Note: the PDK is modified. The flow below ran on ASAP7 with modified .lib files, in which the cells' delays, pin capacitances and power were randomly rescaled. The results are therefore not those of the original ASAP7. The other PDK files (.lef, .gds, wire RC) are unchanged.

===== src/rtl/gpi_irq_ctrl.sv =====
// GPI interrupt controller: per-bit synchronizer and debounce, configurable edge
// detection, W1C pending bits and a masked level interrupt on the peripheral bus.
module gpi_irq_ctrl #(
   parameter int WIDTH = 8,
   parameter int DEBOUNCE_CYCLES = 16,
   localparam int CNT_W = $clog2(DEBOUNCE_CYCLES + 1)
) (
   input  logic             clk,
   input  logic             reset,
   input  logic             cs,
   input  logic             wr,
   input  logic [1:0]       addr,
   input  logic [31:0]      wdata,
   output logic [31:0]      rdata,
   input  logic [WIDTH-1:0] gpi,
   output logic             irq
);

   logic [WIDTH-1:0] sync1;
   logic [WIDTH-1:0] s;
   logic [WIDTH-1:0] stable;
   logic [CNT_W-1:0] cnt [WIDTH];
   logic [WIDTH-1:0] settle;
   logic [WIDTH-1:0] rise;
   logic [WIDTH-1:0] fall;
   logic [WIDTH-1:0] rise_en;
   logic [WIDTH-1:0] fall_en;
   logic [WIDTH-1:0] pend;
   logic [WIDTH-1:0] pend_clr;
   logic [WIDTH-1:0] mask;
   logic             wr_cfg;
   logic             wr_pend;
   logic             wr_mask;
   logic             unused_wdata;

   assign wr_cfg  = cs & wr & (addr == 2'd1);
   assign wr_pend = cs & wr & (addr == 2'd2);
   assign wr_mask = cs & wr & (addr == 2'd3);

   // Bits of wdata above WIDTH in each field are intentionally ignored.
   assign unused_wdata = ^wdata;

   always_ff @(posedge clk or posedge reset) begin
      if (reset) begin
         sync1 <= '0;
         s     <= '0;
      end else begin
         sync1 <= gpi;
         s     <= sync1;
      end
   end

   // A bit settles on the cycle its mismatch count has already reached the limit.
   always_comb begin
      settle = '0;
      for (int i = 0; i < WIDTH; i++) begin
         settle[i] = (s[i] != stable[i]) && (cnt[i] >= CNT_W'(DEBOUNCE_CYCLES - 1));
      end
   end

   assign rise = settle & s & rise_en;
   assign fall = settle & ~s & fall_en;

   always_ff @(posedge clk or posedge reset) begin
      if (reset) begin
         stable <= '0;
         for (int i = 0; i < WIDTH; i++) begin
            cnt[i] <= '0;
         end
      end else begin
         for (int i = 0; i < WIDTH; i++) begin
            if (s[i] == stable[i]) begin
               cnt[i] <= '0;
            end else if (!settle[i]) begin
               cnt[i] <= cnt[i] + CNT_W'(1);
            end else begin
               stable[i] <= s[i];
               cnt[i]    <= '0;
            end
         end
      end
   end

   assign pend_clr = wr_pend ? wdata[WIDTH-1:0] : '0;

   // New events are OR'ed in after the clear so a simultaneous set wins.
   always_ff @(posedge clk or posedge reset) begin
      if (reset) begin
         rise_en <= '0;
         fall_en <= '0;
         mask    <= '0;
         pend    <= '0;
      end else begin
         if (wr_cfg) begin
            rise_en <= wdata[WIDTH-1:0];
            fall_en <= wdata[16+WIDTH-1:16];
         end
         if (wr_mask) begin
            mask <= wdata[WIDTH-1:0];
         end
         pend <= (pend & ~pend_clr) | rise | fall;
      end
   end

   always_comb begin
      rdata = '0;
      if (cs && !wr) begin
         case (addr)
            2'd0: rdata[WIDTH-1:0] = stable;
            2'd1: begin
               rdata[WIDTH-1:0]     = rise_en;
               rdata[16+WIDTH-1:16] = fall_en;
            end
            2'd2: rdata[WIDTH-1:0] = pend;
            2'd3: rdata[WIDTH-1:0] = mask;
            default: rdata = '0;
         endcase
      end
   end

   assign irq = |(pend & mask);

endmodule


===== config.mk =====
export PLATFORM = asap7
export DESIGN_NAME = gpi_irq_ctrl
export DESIGN_NICKNAME = d
export VERILOG_FILES = /design/src/rtl/gpi_irq_ctrl.sv
export SDC_FILE = /design/constraint.sdc
export NUM_CORES = 1
export LEC_CHECK = 0
export ABC_AREA = 1
export CAP_MARGIN = 25
export CORE_UTILIZATION = 63
export CORNER = WC
export CTS_CLUSTER_DIAMETER = 40
export DETAILED_ROUTE_END_ITERATION = 6
export DONT_BUFFER_PORTS = 1
export PLACE_DENSITY = 0.84
export SLEW_MARGIN = 20
export SYNTH_ARGS = -nofsm -noshare
export SYNTH_HDL_FRONTEND = slang
export SYNTH_SLANG_ARGS = --single-unit
export WC_NLDM_LIB_FILES = /design/modified/asap7sc7p5t_AO_RVT_SS_nldm_211120.lib /design/modified/asap7sc7p5t_INVBUF_RVT_SS_nldm_220122.lib /design/modified/asap7sc7p5t_OA_RVT_SS_nldm_211120.lib /design/modified/asap7sc7p5t_SIMPLE_RVT_SS_nldm_211120.lib /design/modified/asap7sc7p5t_SEQ_RVT_SS_nldm_220123.lib

===== constraint.sdc =====
# times in ps, capacitances in fF
create_clock -name clk -period 640 [get_ports clk]
set_input_delay 32 -clock clk [delete_from_list [all_inputs] [get_ports clk]]
set_output_delay 32 -clock clk [all_outputs]
set_load 1 [all_outputs]

===== asap7_excerpts/config.mk =====
# Some lines of asap7/config.mk
# The design's config.mk overrides what is set with ?=.
export DONT_USE_CELLS          = *x1p*_ASAP7* *xp*_ASAP7*
export DONT_USE_CELLS          += SDF* ICG*
export PLACE_DENSITY ?= 0.60
export MIN_ROUTING_LAYER       ?= M2
export MIN_CLK_ROUTING_LAYER   ?= M4
export MAX_ROUTING_LAYER       ?= M7

===== asap7_excerpts/tech.lef =====
# Some lines of asap7/lef/asap7_tech_1x_201209.lef
LAYER M2
  TYPE ROUTING ;
  DIRECTION HORIZONTAL ;
  WIDTH 0.018 ;
  PITCH 0.045 0.036 ;
END M2
LAYER M3
  TYPE ROUTING ;
  DIRECTION VERTICAL ;
  PITCH 0.036 ;
  WIDTH 0.018 ;
END M3
LAYER M4
  TYPE ROUTING ;
  DIRECTION HORIZONTAL ;
  PITCH 0.048 ;
  WIDTH 0.024 ;
END M4
LAYER M5
  TYPE ROUTING ;
  DIRECTION VERTICAL ;
  PITCH 0.048 ;
  WIDTH 0.024 ;
END M5
LAYER M6
  TYPE ROUTING ;
  DIRECTION HORIZONTAL ;
  PITCH 0.064 ;
  WIDTH 0.032 ;
END M6
LAYER M7
  TYPE ROUTING ;
  DIRECTION VERTICAL ;
  PITCH 0.064 ;
  WIDTH 0.032 ;
  TYPE ROUTING ;
  DIRECTION VERTICAL ;
END M7
# Some lines of asap7/lef/asap7sc7p5t_28_R_1x_220121a.lef
SITE asap7sc7p5t
  CLASS CORE ;
  SIZE 0.054 BY 0.270 ;
END asap7sc7p5t

===== asap7_excerpts/setRC.tcl =====
# Some lines of asap7/setRC.tcl
# kohm/um and fF/um, for estimates until the routed wires are extracted.
set_layer_rc -layer M2 -resistance 4.62311E-02 -capacitance 1.84542E-01
set_layer_rc -layer M3 -resistance 3.63251E-02 -capacitance 1.53955E-01
set_layer_rc -layer M4 -resistance 2.03083E-02 -capacitance 1.89434E-01
set_layer_rc -layer M5 -resistance 1.93005E-02 -capacitance 1.71593E-01
set_layer_rc -layer M6 -resistance 1.18619E-02 -capacitance 1.76146E-01
set_layer_rc -layer M7 -resistance 1.25311E-02 -capacitance 1.47030E-01
set_wire_rc -signal -resistance 3.23151E-02 -capacitance 1.73323E-01
set_wire_rc -clock -resistance 5.13971E-02 -capacitance 1.44549E-01

===== asap7_excerpts/modified/cells.lib =====
/* modified .lib (not the original values) */
/* Excerpt of the modified library that the flow read. It holds, for a selection of cell families,
   the type with the most total area after synthesis of run 1. It also covers part of the worst
   setup path after layout of run 1. Some of that path's arcs have their delay table, with only the
   index points near the path's slews and loads. Further tables are examples, with their first few
   index points only. Units and nominal conditions, the same in each file, are given once.
   Everything else is left out. */
/* /design/modified/asap7sc7p5t_AO_RVT_SS_nldm_211120.lib (modified) */
library (asap7sc7p5t_AO_RVT_SS_nldm_211120) {
  delay_model : table_lookup;
  capacitive_load_unit (1,ff);
  leakage_power_unit : "1pW";
  time_unit : "1ps";
  voltage_unit : "1V";
  nom_voltage : 0.63;
  lu_table_template (delay_template_7x7_x1) {
    variable_1 : input_net_transition;
    variable_2 : total_output_net_capacitance;
  }
  cell (AO21x1_ASAP7_75t_R) {
    area : 0.08748;
    leakage_power () {
      value : 1196.68;
    }
    pin (Y) {
      direction : output;
      function : "(A1 * A2) + (B)";
      max_capacitance : 46.08;
      timing () {
        related_pin : "A1";
        timing_sense : positive_unate;
        timing_type : combinational;
        cell_rise (delay_template_7x7_x1) {
          index_1 ("5, 10");
          index_2 ("0.72, 1.44");
          values ( \
            "21.3414, 25.8828", \
            "22.4336, 26.9776" \
          );
        }
      }
    }
    pin (A1) {
      direction : input;
      capacitance : 0.535086;
    }
    pin (A2) {
      direction : input;
      capacitance : 0.549382;
    }
    pin (B) {
      direction : input;
      capacitance : 0.550307;
    }
  }
}
/* /design/modified/asap7sc7p5t_INVBUF_RVT_SS_nldm_220122.lib (modified) */
library (asap7sc7p5t_INVBUF_RVT_SS_nldm_211120) {
  lu_table_template (delay_template_7x7_x1) {
    variable_1 : input_net_transition;
    variable_2 : total_output_net_capacitance;
  }
  cell (BUFx2_ASAP7_75t_R) {
    area : 0.0729;
    leakage_power () {
      value : 1338.99;
    }
    pin (Y) {
      direction : output;
      function : "A";
      max_capacitance : 92.16;
      timing () {
        related_pin : "A";
        timing_sense : positive_unate;
        timing_type : combinational;
        cell_rise (delay_template_7x7_x1) {
          index_1 ("5, 10, 20");
          index_2 ("1.44, 2.88");
          values ( \
            "25.6275, 31.19", \
            "27.6194, 33.2069", \
            "31.3918, 36.9289" \
          );
        }
      }
    }
    pin (A) {
      direction : input;
      capacitance : 0.430525;
    }
  }
  cell (INVx1_ASAP7_75t_R) {
    area : 0.04374;
    leakage_power () {
      value : 664.729;
    }
    pin (Y) {
      direction : output;
      function : "!A";
      max_capacitance : 46.08;
      timing () {
        related_pin : "A";
        timing_sense : negative_unate;
        timing_type : combinational;
        cell_fall (delay_template_7x7_x1) {
          index_1 ("20, 40");
          index_2 ("1.44, 2.88");
          values ( \
            "16.2274, 22.8032", \
            "22.1215, 30.0087" \
          );
        }
      }
    }
    pin (A) {
      direction : input;
      capacitance : 0.538252;
    }
  }
}
/* /design/modified/asap7sc7p5t_OA_RVT_SS_nldm_211120.lib (modified) */
library (asap7sc7p5t_OA_RVT_SS_nldm_211120) {
  lu_table_template (delay_template_7x7_x1) {
    variable_1 : input_net_transition;
    variable_2 : total_output_net_capacitance;
  }
  cell (OAI21x1_ASAP7_75t_R) {
    area : 0.11664;
    leakage_power () {
      value : 1221.89;
    }
    pin (Y) {
      direction : output;
      function : "(!A1 * !A2) + (!B)";
      max_capacitance : 46.08;
      timing () {
        related_pin : "A1";
        timing_sense : negative_unate;
        timing_type : combinational;
        cell_rise (delay_template_7x7_x1) {
          index_1 ("5, 10, 20");
          index_2 ("0.72, 1.44");
          values ( \
            "14.2054, 18.601", \
            "15.5315, 19.9063", \
            "18.3755, 22.7613" \
          );
        }
      }
    }
    pin (A1) {
      direction : input;
      capacitance : 1.13106;
    }
    pin (A2) {
      direction : input;
      capacitance : 0.961804;
    }
    pin (B) {
      direction : input;
      capacitance : 1.28432;
    }
  }
}
/* /design/modified/asap7sc7p5t_SIMPLE_RVT_SS_nldm_211120.lib (modified) */
library (asap7sc7p5t_SIMPLE_RVT_SS_nldm_211120) {
  lu_table_template (delay_template_7x7_x1) {
    variable_1 : input_net_transition;
    variable_2 : total_output_net_capacitance;
  }
  power_lut_template (power_template_7x7_x1) {
    variable_1 : input_transition_time;
    variable_2 : total_output_net_capacitance;
  }
  cell (AND3x1_ASAP7_75t_R) {
    area : 0.08748;
    leakage_power () {
      value : 799.134;
    }
    pin (Y) {
      direction : output;
      function : "(A * B * C)";
      max_capacitance : 46.08;
      internal_power () {
        related_pin : "C";
        rise_power (power_template_7x7_x1) {
          index_1 ("5, 10");
          index_2 ("0.72, 1.44, 2.88");
          values ( \
            "0.0936944, 0.0971761, 0.100756", \
            "0.0914583, 0.0948627, 0.0984391" \
          );
        }
      }
    }
    pin (A) {
      direction : input;
      capacitance : 0.554155;
    }
    pin (B) {
      direction : input;
      capacitance : 0.516244;
    }
    pin (C) {
      direction : input;
      capacitance : 0.515446;
    }
  }
  cell (AND4x1_ASAP7_75t_R) {
    area : 0.10206;
    pin (Y) {
      direction : output;
      function : "(A * B * C * D)";
      max_capacitance : 46.08;
      timing () {
        related_pin : "C";
        timing_sense : positive_unate;
        timing_type : combinational;
        cell_rise (delay_template_7x7_x1) {
          index_1 ("20, 40");
          index_2 ("0.72, 1.44");
          values ( \
            "33.0794, 37.7753", \
            "35.8965, 40.5649" \
          );
        }
      }
    }
    pin (A) {
      direction : input;
      capacitance : 0.558592;
    }
    pin (B) {
      direction : input;
      capacitance : 0.51605;
    }
    pin (C) {
      direction : input;
      capacitance : 0.512382;
    }
    pin (D) {
      direction : input;
      capacitance : 0.531746;
    }
  }
  cell (NAND2x1_ASAP7_75t_R) {
    area : 0.08748;
    leakage_power () {
      value : 703.731;
    }
    pin (Y) {
      direction : output;
      function : "(!A) + (!B)";
      max_capacitance : 46.08;
      timing () {
        related_pin : "A";
        timing_sense : negative_unate;
        timing_type : combinational;
        cell_rise (delay_template_7x7_x1) {
          index_1 ("20, 40");
          index_2 ("0.72, 1.44");
          values ( \
            "19.1029, 23.6136", \
            "25.4245, 30.5903" \
          );
        }
      }
      timing () {
        related_pin : "B";
        timing_sense : negative_unate;
        timing_type : combinational;
        cell_fall (delay_template_7x7_x1) {
          index_1 ("10, 20, 40");
          index_2 ("1.44, 2.88");
          values ( \
            "13.0808, 19.055", \
            "16.2819, 22.2523", \
            "21.3008, 28.7563" \
          );
        }
      }
      internal_power () {
        related_pin : "B";
        rise_power (power_template_7x7_x1) {
          index_1 ("5, 10, 20");
          index_2 ("0.72, 1.44, 2.88");
          values ( \
            "0.190446, 0.196403, 0.200736", \
            "0.182624, 0.190083, 0.195249", \
            "0.176551, 0.180574, 0.188105" \
          );
        }
      }
    }
    pin (A) {
      direction : input;
      capacitance : 0.952646;
    }
    pin (B) {
      direction : input;
      capacitance : 0.952177;
    }
  }
  cell (NOR2x1_ASAP7_75t_R) {
    area : 0.08748;
    leakage_power () {
      value : 730.366;
    }
    pin (Y) {
      direction : output;
      function : "(!A * !B)";
      max_capacitance : 46.08;
      timing () {
        related_pin : "A";
        timing_sense : negative_unate;
        timing_type : combinational;
        cell_rise (delay_template_7x7_x1) {
          index_1 ("5, 10");
          index_2 ("0.72, 1.44");
          values ( \
            "14.9208, 19.8964", \
            "16.6672, 21.6797" \
          );
        }
      }
    }
    pin (A) {
      direction : input;
      capacitance : 1.06243;
    }
    pin (B) {
      direction : input;
      capacitance : 1.07989;
    }
  }
  cell (OR3x1_ASAP7_75t_R) {
    area : 0.08748;
    leakage_power () {
      value : 1081.57;
    }
    pin (Y) {
      direction : output;
      function : "(A) + (B) + (C)";
      max_capacitance : 46.08;
      timing () {
        related_pin : "A";
        timing_sense : positive_unate;
        timing_type : combinational;
        cell_rise (delay_template_7x7_x1) {
          index_1 ("5, 10");
          index_2 ("0.72, 1.44");
          values ( \
            "16.9407, 21.2324", \
            "18.4765, 22.7893" \
          );
        }
      }
    }
    pin (A) {
      direction : input;
      capacitance : 0.455819;
    }
    pin (B) {
      direction : input;
      capacitance : 0.424049;
    }
    pin (C) {
      direction : input;
      capacitance : 0.424482;
    }
  }
  cell (TIEHIx1_ASAP7_75t_R) {
    area : 0.04374;
    leakage_power () {
      value : 0.552975;
    }
    pin (H) {
      direction : output;
      function : "1";
    }
  }
  cell (XOR2x2_ASAP7_75t_R) {
    area : 0.16038;
    leakage_power () {
      value : 2139.49;
    }
    pin (Y) {
      direction : output;
      function : "(A * !B) + (!A * B)";
      max_capacitance : 92.16;
      timing () {
        related_pin : "A";
        timing_sense : positive_unate;
        timing_type : combinational;
        when : "!B";
        cell_rise (delay_template_7x7_x1) {
          index_1 ("5, 10, 20");
          index_2 ("1.44, 2.88, 5.76");
          values ( \
            "44.0594, 52.2031, 66.2346", \
            "46.0021, 54.1284, 68.15", \
            "49.3488, 57.4748, 71.4738" \
          );
        }
      }
    }
    pin (A) {
      direction : input;
      capacitance : 1.05907;
    }
    pin (B) {
      direction : input;
      capacitance : 1.12644;
    }
  }
}
/* /design/modified/asap7sc7p5t_SEQ_RVT_SS_nldm_220123.lib (modified) */
library (asap7sc7p5t_SEQ_RVT_SS_nldm_220123) {
  lu_table_template (delay_template_7x7) {
    variable_1 : input_net_transition;
    variable_2 : total_output_net_capacitance;
  }
  power_lut_template (passive_power_template_7x1) {
    variable_1 : input_transition_time;
  }
  cell (DFFASRHQNx1_ASAP7_75t_R) {
    area : 0.37908;
    leakage_power () {
      value : 2883.16;
    }
    pin (QN) {
      direction : output;
      function : "IQN";
      max_capacitance : 46.08;
      timing () {
        related_pin : "CLK";
        timing_sense : non_unate;
        timing_type : rising_edge;
        cell_rise (delay_template_7x7) {
          index_1 ("40, 80");
          index_2 ("1.44, 2.88, 5.76");
          values ( \
            "78.7582, 89.8097, 108.114", \
            "87.6957, 98.7493, 117.053" \
          );
        }
      }
    }
    pin (CLK) {
      direction : input;
      capacitance : 0.507759;
      internal_power () {
        when : "(!D * !RESETN * !SETN * !QN)";
        rise_power (passive_power_template_7x1) {
          index_1 ("5, 10, 20");
          values ( \
            "0.326893, 0.324472, 0.320637" \
          );
        }
      }
    }
    pin (D) {
      direction : input;
      capacitance : 0.617539;
    }
    pin (RESETN) {
      direction : input;
      capacitance : 0.823709;
    }
    pin (SETN) {
      direction : input;
      capacitance : 1.2009;
    }
    ff (IQN,IQNN) {
      clear : "!SETN";
      clocked_on : "CLK";
      next_state : "!D";
      preset : "!RESETN";
    }
  }
}

(results with the modified .lib)
## Word level (Yosys, flattened, before mapping)

Cells that the tools add are included.

- Input port bits: 46
- Register bits after elaboration: 96
- Output and inout bits: 33
- Logic and storage cells: 119

- Multiplexer cells: 20
- Reductions and logical operators: 20
- Magnitude comparators: 8
- Eq/ne operators: 19
- $add $sub $neg: 8
- Bitwise logic cells: 22

Operator list:

| operator | number |
|---|---|
| 5-bit 2-to-1 mux | 16 |
| 8-bit bitwise AND | 6 |
| 5-bit by 1-bit adder with 5-bit output (second input constant) | 8 |
| 5-bit by 4-bit >= comparator with 1-bit output (second input constant) | 8 |
| 8-bit case mux with 4 select lines | 1 |
| 24-bit 2-to-1 mux | 1 |
| 8-bit 2-to-1 mux | 2 |
| 8-bit inverter | 2 |
| 8-bit OR | 2 |
| 2-bit AND reduction | 8 |
| 1-bit logical AND | 9 |
| 1-bit equality test | 8 |
| 1-bit inequality test | 8 |
| 1-bit inverter | 8 |
| 8-bit OR reduction | 1 |
| 1-bit bitwise AND | 4 |
| 2-bit equality test (second input constant) | 2 |
| 2-bit by 1-bit equality test with 1-bit output (second input constant) | 1 |
| 2-bit zero test | 1 |
| 1-bit zero test | 1 |

## Depth between registers and ports, before layout

Gate-level depths: netlist of run 1.

- Depth in word-level cells: 7
- Mapped depth: 6
- Gate-level depth less buffers: 5

## Worst setup path after synthesis of run 1

No wires, ideal clock.

- Path kind: reg-to-reg
- From: register cnt[10] (netlist name)
- To: register pend[5]
- Data required time: 611.2 ps
- Cell stages (with the launch flop): 5
- Buffers on the path: 0
- Library setup time: 28.8 ps
- Arrival: 207.3 ps
- Clock period less this slack: 236.2 ps
- Setup slack: 403.8 ps
- Cells stage by stage: DFFASRHQNx1 > NOR2x1 > AND2x2 > OAI21x1 > NAND2x2

- Word-level cells in the longest chain between the ends: 6
- Elaborated cells on any way between the ends: 8
- Those cells by class: order compare (1); bitwise (6); reduce/logical (1)

Ends and longest elaborated chain:

| item | line | text |
|---|---|---|
| from (decl) | 22 | `logic [CNT_W-1:0] cnt [WIDTH];` |
| from (signal, indexed assignment) | 75 | `cnt[i] <= cnt[i] + CNT_W'(1);` |
| 5-bit by 4-bit >= comparator with 1-bit output (*) | 57 | `settle[i] = (s[i] != stable[i]) && (cnt[i] >= CNT_W'(DEBOUNCE_CYCLES - 1));` |
| 1-bit logical AND (*) | 57 |  |
| 8-bit bitwise AND (2 in series) | 61 | `assign rise = settle & s & rise_en;` |
| 8-bit OR | 101 | `pend <= (pend & ~pend_clr) \| rise \| fall;` |
| 8-bit OR (*) | 101 |  |
| to (signal assigned) | 101 |  |
| to (decl) | 28 | `logic [WIDTH-1:0] pend;` |

Every way passes the cells marked *; elsewhere a longest branch is shown, timed or not.
A chain may end at the register's enable or synchronous reset.

## Worst setup path after layout of run 1

- From: register pend[6]
- To: output irq

- Word-level cells in the longest chain between the ends: 2

Ends and longest elaborated chain:

| item | line | text |
|---|---|---|
| 8-bit bitwise AND | 121 | `assign irq = \|(pend & mask);` |
| 8-bit OR reduction | 121 |  |
| to (decl) | 16 | `output logic irq` |

Every way passes these cells.

## Use of the excerpt's cells after synthesis of run 1

Cells by type:

| cell | number | total area (um^2) |
|---|---|---|
| DFFASRHQNx1 | 88 | 33.359 |
| NAND2x1 | 62 | 5.424 |
| AND3x1 | 54 | 4.724 |
| INVx1 | 75 | 3.280 |
| AO21x1 | 31 | 2.712 |
| NOR2x1 | 16 | 1.400 |
| OR3x1 | 16 | 1.400 |
| OAI21x1 | 11 | 1.283 |
| BUFx2 | 17 | 1.239 |
| AND4x1 | 7 | 0.714 |
| XOR2x2 | 4 | 0.642 |
| TIEHIx1 | 1 | 0.044 |
| other types (16) | 104 | 12.801 |
| total | 486 | 69.022 |

## Worst setup path after layout of run 1, arc by arc

Extracted parasitics: loads include the wires, and delays are computed at the effective capacitance, not at the whole load.

- Path kind: reg-to-output
- Launch clock arrival: 106.0 ps

Arc by arc:

| cell | arc | edge in and out | wire delay to the input (ps) | slew at the input (ps) | output load (fF) | arc delay (ps) |
|---|---|---|---|---|---|---|
| DFFASRHQNx1 | CLK->QN | rise->rise | 0.0 | 71.5 | 1.90 | 89.3 |
| INVx1 | A->Y | rise->fall | 0.2 | 40.0 | 2.19 | 26.2 |
| NAND2x1 | A->Y | fall->rise | 0.1 | 29.5 | 1.10 | 24.6 |
| AND4x1 | C->Y | rise->rise | 0.2 | 27.3 | 1.04 | 36.2 |
| NAND2x1 | B->Y | rise->fall | 0.1 | 19.6 | 1.67 | 17.0 |

- Arrival: 300.0 ps
- Data required time: 608.0 ps
- Setup slack: 308.0 ps

(results with the modified .lib)
==> qor.csv, run 1 <==
metric;value;unit
setup_viol_count_final;0;
die_width;12.5;um
number_of_placement_rows;38;
end_kind;primary output;
critPathArrivalTime;300;ps
seqPwrFrac;53.8;%
async_reset_ff_share;100;%
hold_path.class;in2async;
leading_post_synthesis_cells_by_cell_area;DFFASRHQNx1_ASAP7_75t_R 48%, NAND2x1_ASAP7_75t_R 7.9%, AND3x1_ASAP7_75t_R 6.8%;
post-route-drc-count;0;
final-max-slew-violation-count;0;
grt_first_pass_wirelength;2180;um
final_weighted_congestion_in_routability_driven_placement;0.555;
crit_start;pend[6]$_DFF_PP0_;
detail_route.first_pass.iterations;4;
cts_max_path_buffers;2;
hpwl;843;um
final.fill_count;481;
netlist_instances;486;
setup.worst_path.class;reg2out;
final.period_utilization;51.9;%
p_comb_share;26.1;%
outcome;complete, no violations;
r2r_end;pend[5]$_DFF_PP0_;
rsz_0062_raised_after_global_routing;false;
vias;4901;
crit_path_end;irq;
setup.worst_path.start_class;flip-flop;
max-cap-violations;0;
pin_count;79;
syn-mean-instance-area;0.142;um2
synthTopCellsByCount;88 x DFFASRHQNx1_ASAP7_75t_R, 75 x INVx1_ASAP7_75t_R, 62 x NAND2x1_ASAP7_75t_R;
worst_skew_pair.late_latency;108;ps
initial_core_util;64.5;%
synth_most_common_cell;DFFASRHQNx1_ASAP7_75t_R;
grt.total_usage;11.1;%
cts.reportedPaths.clkPinSlew;75;ps
cts_inserted_buffers;9;
antenna_cells;0;
h-tree-depth;3;
synth_top_area_share;48.3;%
wl_m2;397;um
post_drt_via_cell_ratio;6.23;
grt.overflow.total;0;
timing.hold.ws;5.54;ps
cp.required;608;ps
highest-signal-layer;M5;
dr.first_iter.drc_count;99;
hold_violations;0;
cellInternalPower;0.236;mW
grt_start_max_net_pins;64;
regToRegSetupSlack;354;ps
vdd.ir_drop.worst;1990;uV
drtAntennaViolNets;0;
fp.dieArea;155;um2
drive_gt1_share;30.9;%
tightest_slew;168;ps
post_drt_wl_per_cell;1.67;um
wl_m4;165;um
coreArea;107;um2
route.final.wire_length;1320;um
synth_flop_cell;DFFASRHQNx1_ASAP7_75t_R;
worst-path-max-fanout;2;
maximum_frequency_from_static_timing_analysis;3010;MHz
totalNegativeSetupSlack;0;ps
sw_frac_of_total;27.9;%
dr_wl_m3;703;um
number_of_cells_on_the_worst_reg_to_reg_path;5;
ys_types;28;
synthesis.area;69.0;um2
period_minus_slack;332;ps
synth_warnings;1;
floorplan.die.height;12.5;um
power.static_leakage;516;nW
number_of_global_route_vias_before_repair;4742;
portBuffers;0;
slew_headroom;47.4;%
pwr_density_cell;3910;mW/mm2
synth_seq_area_share;48.3;%
synth_top_cell_by_area;DFFASRHQNx1_ASAP7_75t_R;
synthToLayoutAreaGrowth;21.7;%
nets;752;
number_of_clock_sinks;88;
pwr-share-clk;20.0;%
worstReg2RegStart;cnt[10]$_DFF_PP0_;
power_switching;0.0916;mW
ffs_latches_synth;88;
cts_tree;done;
skew;13.6;ps
cts-root-buf;BUFx2_ASAP7_75t_R;
## stage by stage
stage	utilization [%]	total power [mW]	cell area, um2	std cells	setup WS (ps)
after CTS	77.9	0.327	83.3	778	305
after global placement	68.3	0.246	73.0	638	396
after global routing	78.6	0.338	84.0	787	289
after detailed placement	68.3	0.247	73.0	638	392
after floorplan	-	0.245	73.5	588	158
final	78.6	0.329	84.0	787	308
## worst min path at each step
stage / startpoint / cells past startpoint / slack (ps) / end
2_1_floorplan: gpi[0] / 0 / 17 / sync1[0]$_DFF_PP0_
3_3_place_gp: gpi[4] / 0 / 17 / sync1[4]$_DFF_PP0_
3_5_place_dp: gpi[0] / 0 / 17 / sync1[0]$_DFF_PP0_
4_1_cts: wdata[20] / 4 / 0.2 / fall_en[4]$_DFFE_PP0P_
5_1_grt: addr[1] / 4 / -0.5 / mask[7]$_DFFE_PP0P_
6_report: reset / 4 / 6 / sync1[7]$_DFF_PP0_
## power groups by stage
stage | logic [mW] | clock network [mW] | registers, mW
global placement | 0.0644 | 0 | 0.181
global route | 0.0900 | 0.0701 | 0.178
CTS | 0.0840 | 0.0661 | 0.177
floorplan | 0.0642 | 0 | 0.181
detailed placement | 0.0655 | 0 | 0.182
finish | 0.0859 | 0.0658 | 0.177
## cell families (layout without fill, tap and decap cells)
group,count (synthesis),in the layout,share of synthesized area [%]
XOR/XNOR,4,4,0.929
buffers and inverters,106,229,9.21
other,2,104,0.127
flip-flops,88,88,48.3
AO/OA/AOI/OAI,79,79,14.1
AND/OR/NAND/NOR,207,207,27.3
## sequential cells by signal, summed over array words and instances, names as in the netlist
register	flops
rise_en	8
sync1	8
pend	8
cnt	32
stable	8
fall_en	8
mask	8
s	8
## metal layers
layer / vias to the layer above / GRT usage, %
M6: 0 / 0
M2: 2624 / 23.6
M3: 344 / 24.2
M4: 54 / 2.77
M7: - / 0
M1: 1879 / -
M5: 0 / 3.84
## cells in the final DEF, fill, tap and decap left out, drive strengths merged, types with 17 or more instances in the layout
cell and n:
DFFASRHQN 88, INV 84, NOR2 17, AO21 33, NAND2 66, AOI22 18, TIEHI 88, AND3 54
AND2 46, BUF 145
## cell type report
| class | instances | area [um2] | share of cell area [%] |
|---|---|---|---|
| clock inverter | 5 | 0.350 | 0.417 |
| multi-input combinational | 290 | 29.2 | 34.8 |
| clock buffer | 11 | 0.831 | 0.989 |
| tap | 76 | 2.22 | 2.64 |
| tie | 104 | 4.55 | 5.42 |
| sequential | 88 | 33.4 | 39.7 |
| timing repair buffer | 134 | 9.89 | 11.8 |
| inverter | 79 | 3.59 | 4.27 |
## timing repair
| item | 4_1_cts | 5_1_grt |
|---|---|---|
| setup buffers | 0 | 0 |
| hold buffers | 124 | 9 |
| endpoints found under the hold margin | 103 | 9 |
| setup endpoints to repair | 0 | 0 |
## worst max-delay path, stage by stage (launching register included)
cell and delay [ps]:
DFFASRHQNx1_ASAP7_75t_R 89, INVx1_ASAP7_75t_R 26, NAND2x1_ASAP7_75t_R 25, AND4x1_ASAP7_75t_R 36
NAND2x1_ASAP7_75t_R 17
(Power assumes the default switching activity.)
==> inputs of run 2 (changes only) <==
--- a/config.mk
+++ b/config.mk
@@ -7,12 +7,12 @@
 export LEC_CHECK = 0
 export ABC_AREA = 1
 export CAP_MARGIN = 25
-export CORE_UTILIZATION = 63
+export CORE_UTILIZATION = 57
 export CORNER = WC
 export CTS_CLUSTER_DIAMETER = 40
 export DETAILED_ROUTE_END_ITERATION = 6
 export DONT_BUFFER_PORTS = 1
-export PLACE_DENSITY = 0.84
+export PLACE_DENSITY = 0.81
 export SLEW_MARGIN = 20
 export SYNTH_ARGS = -nofsm -noshare
 export SYNTH_HDL_FRONTEND = slang
==> constraint.sdc (replaced) <==
# times in ps, capacitances in fF
create_clock -name clk -period 290 [get_ports clk]
set_input_delay 14.5 -clock clk [delete_from_list [all_inputs] [get_ports clk]]
set_output_delay 14.5 -clock clk [all_outputs]
set_load 1 [all_outputs]
(results with the modified .lib)
==> run 2 against run 1 <==
The flow now finishes with violations (setup timing). Cell count is 3.4% higher. Final area up 3.2%. Power rose by 130%. Clock-buffer cell count is the same. Routed wire length up 6.5%. Core utilization fell by 5.3 points. Register-to-register slack worse by 350 ps. Critical path type unchanged.
==> qor.csv, run 2 (synthesis gave the netlist of run 1 again) <==
metric;value;unit;change
grt.overflow.total;0;;unchanged
post_drt_via_cell_ratio;6.28;;+0.87%
crit_start;pend[6]$_DFF_PP0_;;
fp.dieArea;169;um2;+8.8%
hpwl;880;um;+4.4%
initial_core_util;58.3;%;-6.2 points
crit_path_end;irq;;
setup.worst_path.class;reg2out;;
grt_start_max_net_pins;39;;-39%
floorplan.die.height;13.0;um;+4.3%
setup.worst_path.start_class;flip-flop;;
vdd.ir_drop.worst;5490;uV;+180%
end_kind;primary output;;
number_of_clock_sinks;88;;unchanged
number_of_flip_flops_under_the_largest_register_name;32;;unchanged
dr.first_iter.drc_count;138;;+39%
cts_inserted_buffers;9;;unchanged
worst-path-max-fanout;2;;unchanged
setup_viol_count_final;1;;+1
final_weighted_congestion_in_routability_driven_placement;0.570;;+2.6%
pwr_density_cell;8780;mW/mm2;+120%
regToRegSetupSlack;9;ps;-345 ps
cp.required;276;ps;-332 ps
critical_path.slowest_cell;DFFASRHQNx1_ASAP7_75t_R;;
numPlacedInstances;645;;+1.1%
coreArea;118;um2;+11%
totalNegativeSetupSlack;-2.79;ps;-2.79 ps
grt.total_usage;10.5;%;-0.61 points
hold_violations;0;;unchanged
post-route-drc-count;0;;unchanged
power.static_leakage;572;nW;+11%
layout_commonest_cell;BUFx2_ASAP7_75t_R;;
nets;775;;+3.1%
detail_route.first_pass.iterations;4;;unchanged
number_of_global_route_vias_before_repair;4812;;+1.5%
tightest_slew;119;ps;-49.1 ps
top_register;cnt;;
final-max-slew-violation-count;0;;unchanged
drtAntennaViolNets;0;;unchanged
highest-signal-layer;M5;;
final.fill_count;567;;+18%
cts.reportedPaths.clkPinSlew;44;ps;-30 ps
maximum_frequency_from_static_timing_analysis;3420;MHz;
hold_path.class;in2reg;;
antenna_cells;0;;unchanged
crit_path_max_incr_delay;84;ps;-5 ps
route.final.wire_length;1400;um;+6.5%
drive_gt1_share;35.0;%;+4.1 points
cts_tree;done;;
critical_path.cell_chain;INVx2 > NAND2x1 > AND4x1 > NAND2x1;;
synthToLayoutAreaGrowth;25.6;%;
post_drt_wl_per_cell;1.72;um;+2.9%
rsz_0062_raised_after_global_routing;true;;
layout.cells.most_common_list;129 x BUFx2_ASAP7_75t_R, 88 x DFFASRHQNx1_ASAP7_75t_R, 88 x TIEHIx1_ASAP7_75t_R;;
worst_skew_pair.late_latency;98;ps;-9 ps
wl_m4;161;um;-2.4%
dr_wl_m3;742;um;+5.5%
cts_max_path_buffers;2;;unchanged
critical_path.n_buffers_inverters;1;;unchanged
h-tree-depth;3;;unchanged
violations_in_the_final_reports;setup timing;;
slew_headroom;62.8;%;+15 points
number_of_placement_rows;40;;+5.3%
timing.critical_path.depth;4;;unchanged
timing.critical_path.max_delay_family;flip-flops;;
number_of_cells_on_the_worst_reg_to_reg_path;5;;unchanged
final.period_utilization;101;%;
r2r_end;pend[5]$_DFF_PP0_;;
finish.cell_count_without_fillers;814;;+3.4%
wl_m2;443;um;+12%
worstReg2RegStart;cnt[10]$_DFF_PP0_;;
pin_count;79;;unchanged
final.setup.worst_slack;-2.79;ps;-311 ps
vias;5113;;+4.3%
grt_first_pass_wirelength;2260;um;+3.4%
cts-root-buf;BUFx4_ASAP7_75t_R;;
cpMostUsedCell;NAND2x1_ASAP7_75t_R;;
die_width;13.0;um;+4.3%
period_minus_slack;293;ps;
outcome;finished with violations;;
portBuffers;0;;unchanged
max-cap-violations;0;;unchanged
critPathArrivalTime;278;ps;-22 ps
skew;6.85;ps;-6.72 ps
layout.core_utilization;73.3;%;-5.3 points
## run 2: worst min path at each step
stage,from,to,slack [ps],cells past startpoint
floorplan,gpi[0],sync1[0]$_DFF_PP0_,-1,0
global placement,gpi[4],sync1[4]$_DFF_PP0_,-0.9,0
detailed placement,gpi[1],sync1[1]$_DFF_PP0_,-0.9,0
CTS,wdata[22],fall_en[6]$_DFFE_PP0P_,0.05,4
global route,wr,pend[2]$_DFF_PP0_,0.6,5
finish,wr,pend[2]$_DFF_PP0_,5,5
## run 2: power by group
group	switching [mW]	internal [mW]
Clock	0.0999	0.0692
Sequential	0.0161	0.374
Combinational	0.0913	0.110
Total	0.207	0.554
## run 2: cell type report
class / instances / area (um2) / area share, %
Multi-Input combinational cell: 290 / 29.2 / 33.7
Tie cell: 104 / 4.55 / 5.25
Timing Repair Buffer: 157 / 12.0 / 13.9
Sequential cell: 88 / 33.4 / 38.5
Clock buffer: 11 / 1.09 / 1.26
Tap cell: 80 / 2.33 / 2.69
Inverter: 79 / 3.79 / 4.37
Clock inverter: 5 / 0.350 / 0.403
## run 2: repair_timing
action                                  CTS  global route
hold buffers                            129             1
setup buffers                             8            15
pin swaps                                 0             2
endpoints found under the setup margin    9             7
hold endpoints to repair                 78             1
## run 2: metal layers
layer | track usage (%) | vias up
M1 | - | 1925
M2 | 22.3 | 2759
M3 | 22.9 | 365
M4 | 2.63 | 64
M5 | 3.48 | 0
M6 | 0 | 0
M7 | 0 | -
## run 2: per-stage QoR
step / power, mW / setup WS, ps / cell area, um2 / hold slack (ps)
CTS: 0.755 / -2.51 / 85.3 / 0.0453
floorplan: 0.540 / 53.8 / 73.5 / -0.963
detailed placement: 0.546 / 39.1 / 73.5 / -0.906
global placement: 0.543 / 46.3 / 73.5 / -0.913
global route: 0.781 / -13.5 / 86.7 / 0.565
finish: 0.762 / -2.79 / 86.7 / 4.65
## run 2: worst min-delay path, cell delays in order
cell	delay (ps)
AND2x4_ASAP7_75t_R	24
AO31x2_ASAP7_75t_R	27
BUFx2_ASAP7_75t_R	24
NAND2x1_ASAP7_75t_R	9
BUFx2_ASAP7_75t_R	28
==> inputs of run 3 (changes only) <==
--- a/config.mk
+++ b/config.mk
@@ -6,6 +6,7 @@
 export NUM_CORES = 1
 export LEC_CHECK = 0
 export ABC_AREA = 1
+export ABC_CLOCK_PERIOD_IN_PS = 290
 export CAP_MARGIN = 25
 export CORE_UTILIZATION = 57
 export CORNER = WC
@@ -13,6 +14,7 @@
 export DETAILED_ROUTE_END_ITERATION = 6
 export DONT_BUFFER_PORTS = 1
 export PLACE_DENSITY = 0.81
+export SETUP_SLACK_MARGIN = 2.0
 export SLEW_MARGIN = 20
 export SYNTH_ARGS = -nofsm -noshare
 export SYNTH_HDL_FRONTEND = slang
(results with the modified .lib)
==> run 3 against run 2 <==
The flow still finishes with violations (setup timing). Clock skew is 0.24 ps higher. First-iteration DRC count is 7.2% lower. Sequential power hardly changed. Clock power hardly changed. Maximum frequency is 0.73% higher. Critical path type unchanged. Via count is 0.14% lower. Sequential share of layout area hardly changed. Routed wire length hardly changed. Highest routed layer is now M6. Flip-flop and latch count stayed put. Core utilization is 0.074 points higher.
==> qor.csv, run 3 (synthesis gave the netlist of run 1 again) <==
metric;value;unit;change
synthToLayoutAreaGrowth;25.8;%;
end_kind;primary output;;
coreArea;118;um2;unchanged
antenna_cells;0;;unchanged
outcome;finished with violations;;
setup_viol_count_final;1;;unchanged
skew;7.09;ps;+0.242 ps
final-max-slew-violation-count;0;;unchanged
grt.total_usage;10.5;%;unchanged
tightest_slew;122;ps;+2.51 ps
detail_route.first_pass.iterations;4;;unchanged
final.setup.worst_slack;-0.668;ps;+2.13 ps
cts_max_path_buffers;2;;unchanged
critical_path.n_buffers_inverters;1;;unchanged
wl_m4;157;um;-2.5%
setup.worst_path.start_class;flip-flop;;
vdd.ir_drop.worst;5480;uV;-0.20%
hold_path.class;in2reg;;
dr.first_iter.drc_count;128;;-7.2%
top_register;cnt;;
route.final.wire_length;1400;um;about the same
nets;776;;+0.13%
cellInternalPower;0.554;mW;about the same
worst-path-max-fanout;2;;unchanged
cts_tree;done;;
final.period_utilization;100;%;-0.73 points
number_of_clock_sinks;88;;unchanged
cts_inserted_buffers;9;;unchanged
number_of_placement_rows;40;;unchanged
power_switching;0.207;mW;-0.23%
cp.required;276;ps;about the same
max-cap-violations;0;;unchanged
layout_commonest_cell;BUFx2_ASAP7_75t_R;;
drtAntennaViolNets;0;;unchanged
h-tree-depth;3;;unchanged
critical_path.cell_chain;INVx2 > NAND2x1 > AND4x1 > NAND2x1;;
critPathArrivalTime;276;ps;-2 ps
post_drt_wl_per_cell;1.72;um;-0.19%
setup.worst_path.class;reg2out;;
cts.reportedPaths.clkPinSlew;44;ps;about the same
cpMostUsedCell;NAND2x1_ASAP7_75t_R;;
number_of_global_route_vias_before_repair;4812;;unchanged
slew_headroom;62.0;%;-0.78 points
dr_wl_m3;743;um;+0.13%
pin_count;79;;unchanged
layout.cells.most_common_list;129 x BUFx2_ASAP7_75t_R, 88 x DFFASRHQNx1_ASAP7_75t_R, 88 x TIEHIx1_ASAP7_75t_R;;
final_weighted_congestion_in_routability_driven_placement;0.570;;unchanged
vias;5106;;-0.14%
portBuffers;0;;unchanged
sw_frac_of_total;27.2;%;-0.058 points
rsz_0062_raised_after_global_routing;true;;
worst_skew_pair.late_latency;99;ps;about the same
post-route-drc-count;0;;unchanged
number_of_flip_flops_under_the_largest_register_name;32;;unchanged
seqPwrFrac;51.3;%;about the same
power.static_leakage;573;nW;+0.17%
die_width;13.0;um;unchanged
pwr-share-clk;22.2;%;about the same
hpwl;880;um;unchanged
period_minus_slack;291;ps;-2.13 ps
critical_path.slowest_cell;DFFASRHQNx1_ASAP7_75t_R;;
hold_violations;0;;unchanged
layout.core_utilization;73.3;%;+0.074 points
post_drt_via_cell_ratio;6.27;;-0.26%
pwr_density_cell;8770;mW/mm2;-0.12%
violations_in_the_final_reports;setup timing;;
p_comb_share;26.6;%;about the same
grt.overflow.total;0;;unchanged
wl_m2;441;um;-0.45%
totalNegativeSetupSlack;-0.668;ps;+2.13 ps
timing.critical_path.max_delay_family;flip-flops;;
floorplan.die.height;13.0;um;unchanged
cts-root-buf;BUFx4_ASAP7_75t_R;;
maximum_frequency_from_static_timing_analysis;3440;MHz;+0.73%
initial_core_util;58.3;%;unchanged
crit_path_max_incr_delay;84;ps;about the same
grt_start_max_net_pins;39;;unchanged
fp.dieArea;169;um2;unchanged
grt_first_pass_wirelength;2260;um;unchanged
drive_gt1_share;35.1;%;+0.088 points
[run 3: cell count changes in the layout (fill, tap and decap cells not counted), sizes merged]
cell	previous run	this run
BUF	168	169
[run 3: repair_timing]
item | CTS | global route
hold endpoints to repair | 78 | 1
pin swaps | 0 | 2
endpoints found under the setup margin | 9 | 8
hold buffers | 129 | 1
setup buffers | 8 | 16
[run 3: final timing paths]
check | start | end | slack [ps] | cells past startpoint
setup / recovery | pend[6]$_DFF_PP0_ | irq | -0.7 | 4
hold / removal | wr | pend[2]$_DFF_PP0_ | 6 | 5
setup reg to reg | cnt[11]$_DFF_PP0_ | pend[5]$_DFF_PP0_ | 12 | 5
max in group asynchronous | reset | cnt[5]$_DFF_PP0_ | 211 | 5
min in group asynchronous | reset | cnt[38]$_DFF_PP0_ | 17 | 5
hold reg to reg | sync1[4]$_DFF_PP0_ | s[4]$_DFF_PP0_ | 51 | 1
[run 3: metal layers]
| layer | up-vias | part of all wire, % | track usage (%) |
|---|---|---|---|
| M5 | 3 | 3.9 | 3.48 |
| M4 | 60 | 11 | 2.63 |
| M2 | 2743 | 32 | 22.3 |
| M1 | 1927 | - | - |
| M3 | 373 | 53 | 22.9 |
| M7 | - | 0 | 0 |
| M6 | 0 | 0.071 | 0 |
[run 3: cell type report]
cell class,count,area (um2)
clock inverter,5,0.350
inverter,79,3.79
tie,104,4.55
multi-input combinational,290,29.2
fill,568,31.6
tap,80,2.33
clock buffer,11,1.09
sequential,88,33.4
timing repair buffer,158,12.1
[run 3: tightest hold or removal path, cell delays in order]
cell and delay (ps):
AND2x4_ASAP7_75t_R 24, AO31x2_ASAP7_75t_R 27, BUFx2_ASAP7_75t_R 24, NAND2x1_ASAP7_75t_R 9
BUFx2_ASAP7_75t_R 28
[run 3: power groups by stage]
stage | clock network, mW | logic, mW | registers (mW)
after floorplan | 0 | 0.141 | 0.399
after detailed placement | 0 | 0.146 | 0.400
after CTS | 0.169 | 0.196 | 0.390
after global placement | 0 | 0.144 | 0.400
final | 0.169 | 0.202 | 0.390
after global routing | 0.178 | 0.211 | 0.392
[run 3: per-stage QoR]
stage | cell area [um2] | total power [mW] | setup WS [ps] | std cells | hold slack [ps]
3_3_place_gp | 73.5 | 0.543 | 46.3 | 645 | -0.913
6_report | 86.8 | 0.761 | -0.668 | 815 | 5.58
3_5_place_dp | 73.5 | 0.546 | 39.1 | 645 | -0.906
4_1_cts | 85.3 | 0.755 | -2.51 | 798 | 0.0453
5_1_grt | 86.8 | 0.781 | -13.5 | 815 | 0.565
2_1_floorplan | 73.5 | 0.540 | 53.8 | 588 | -0.963
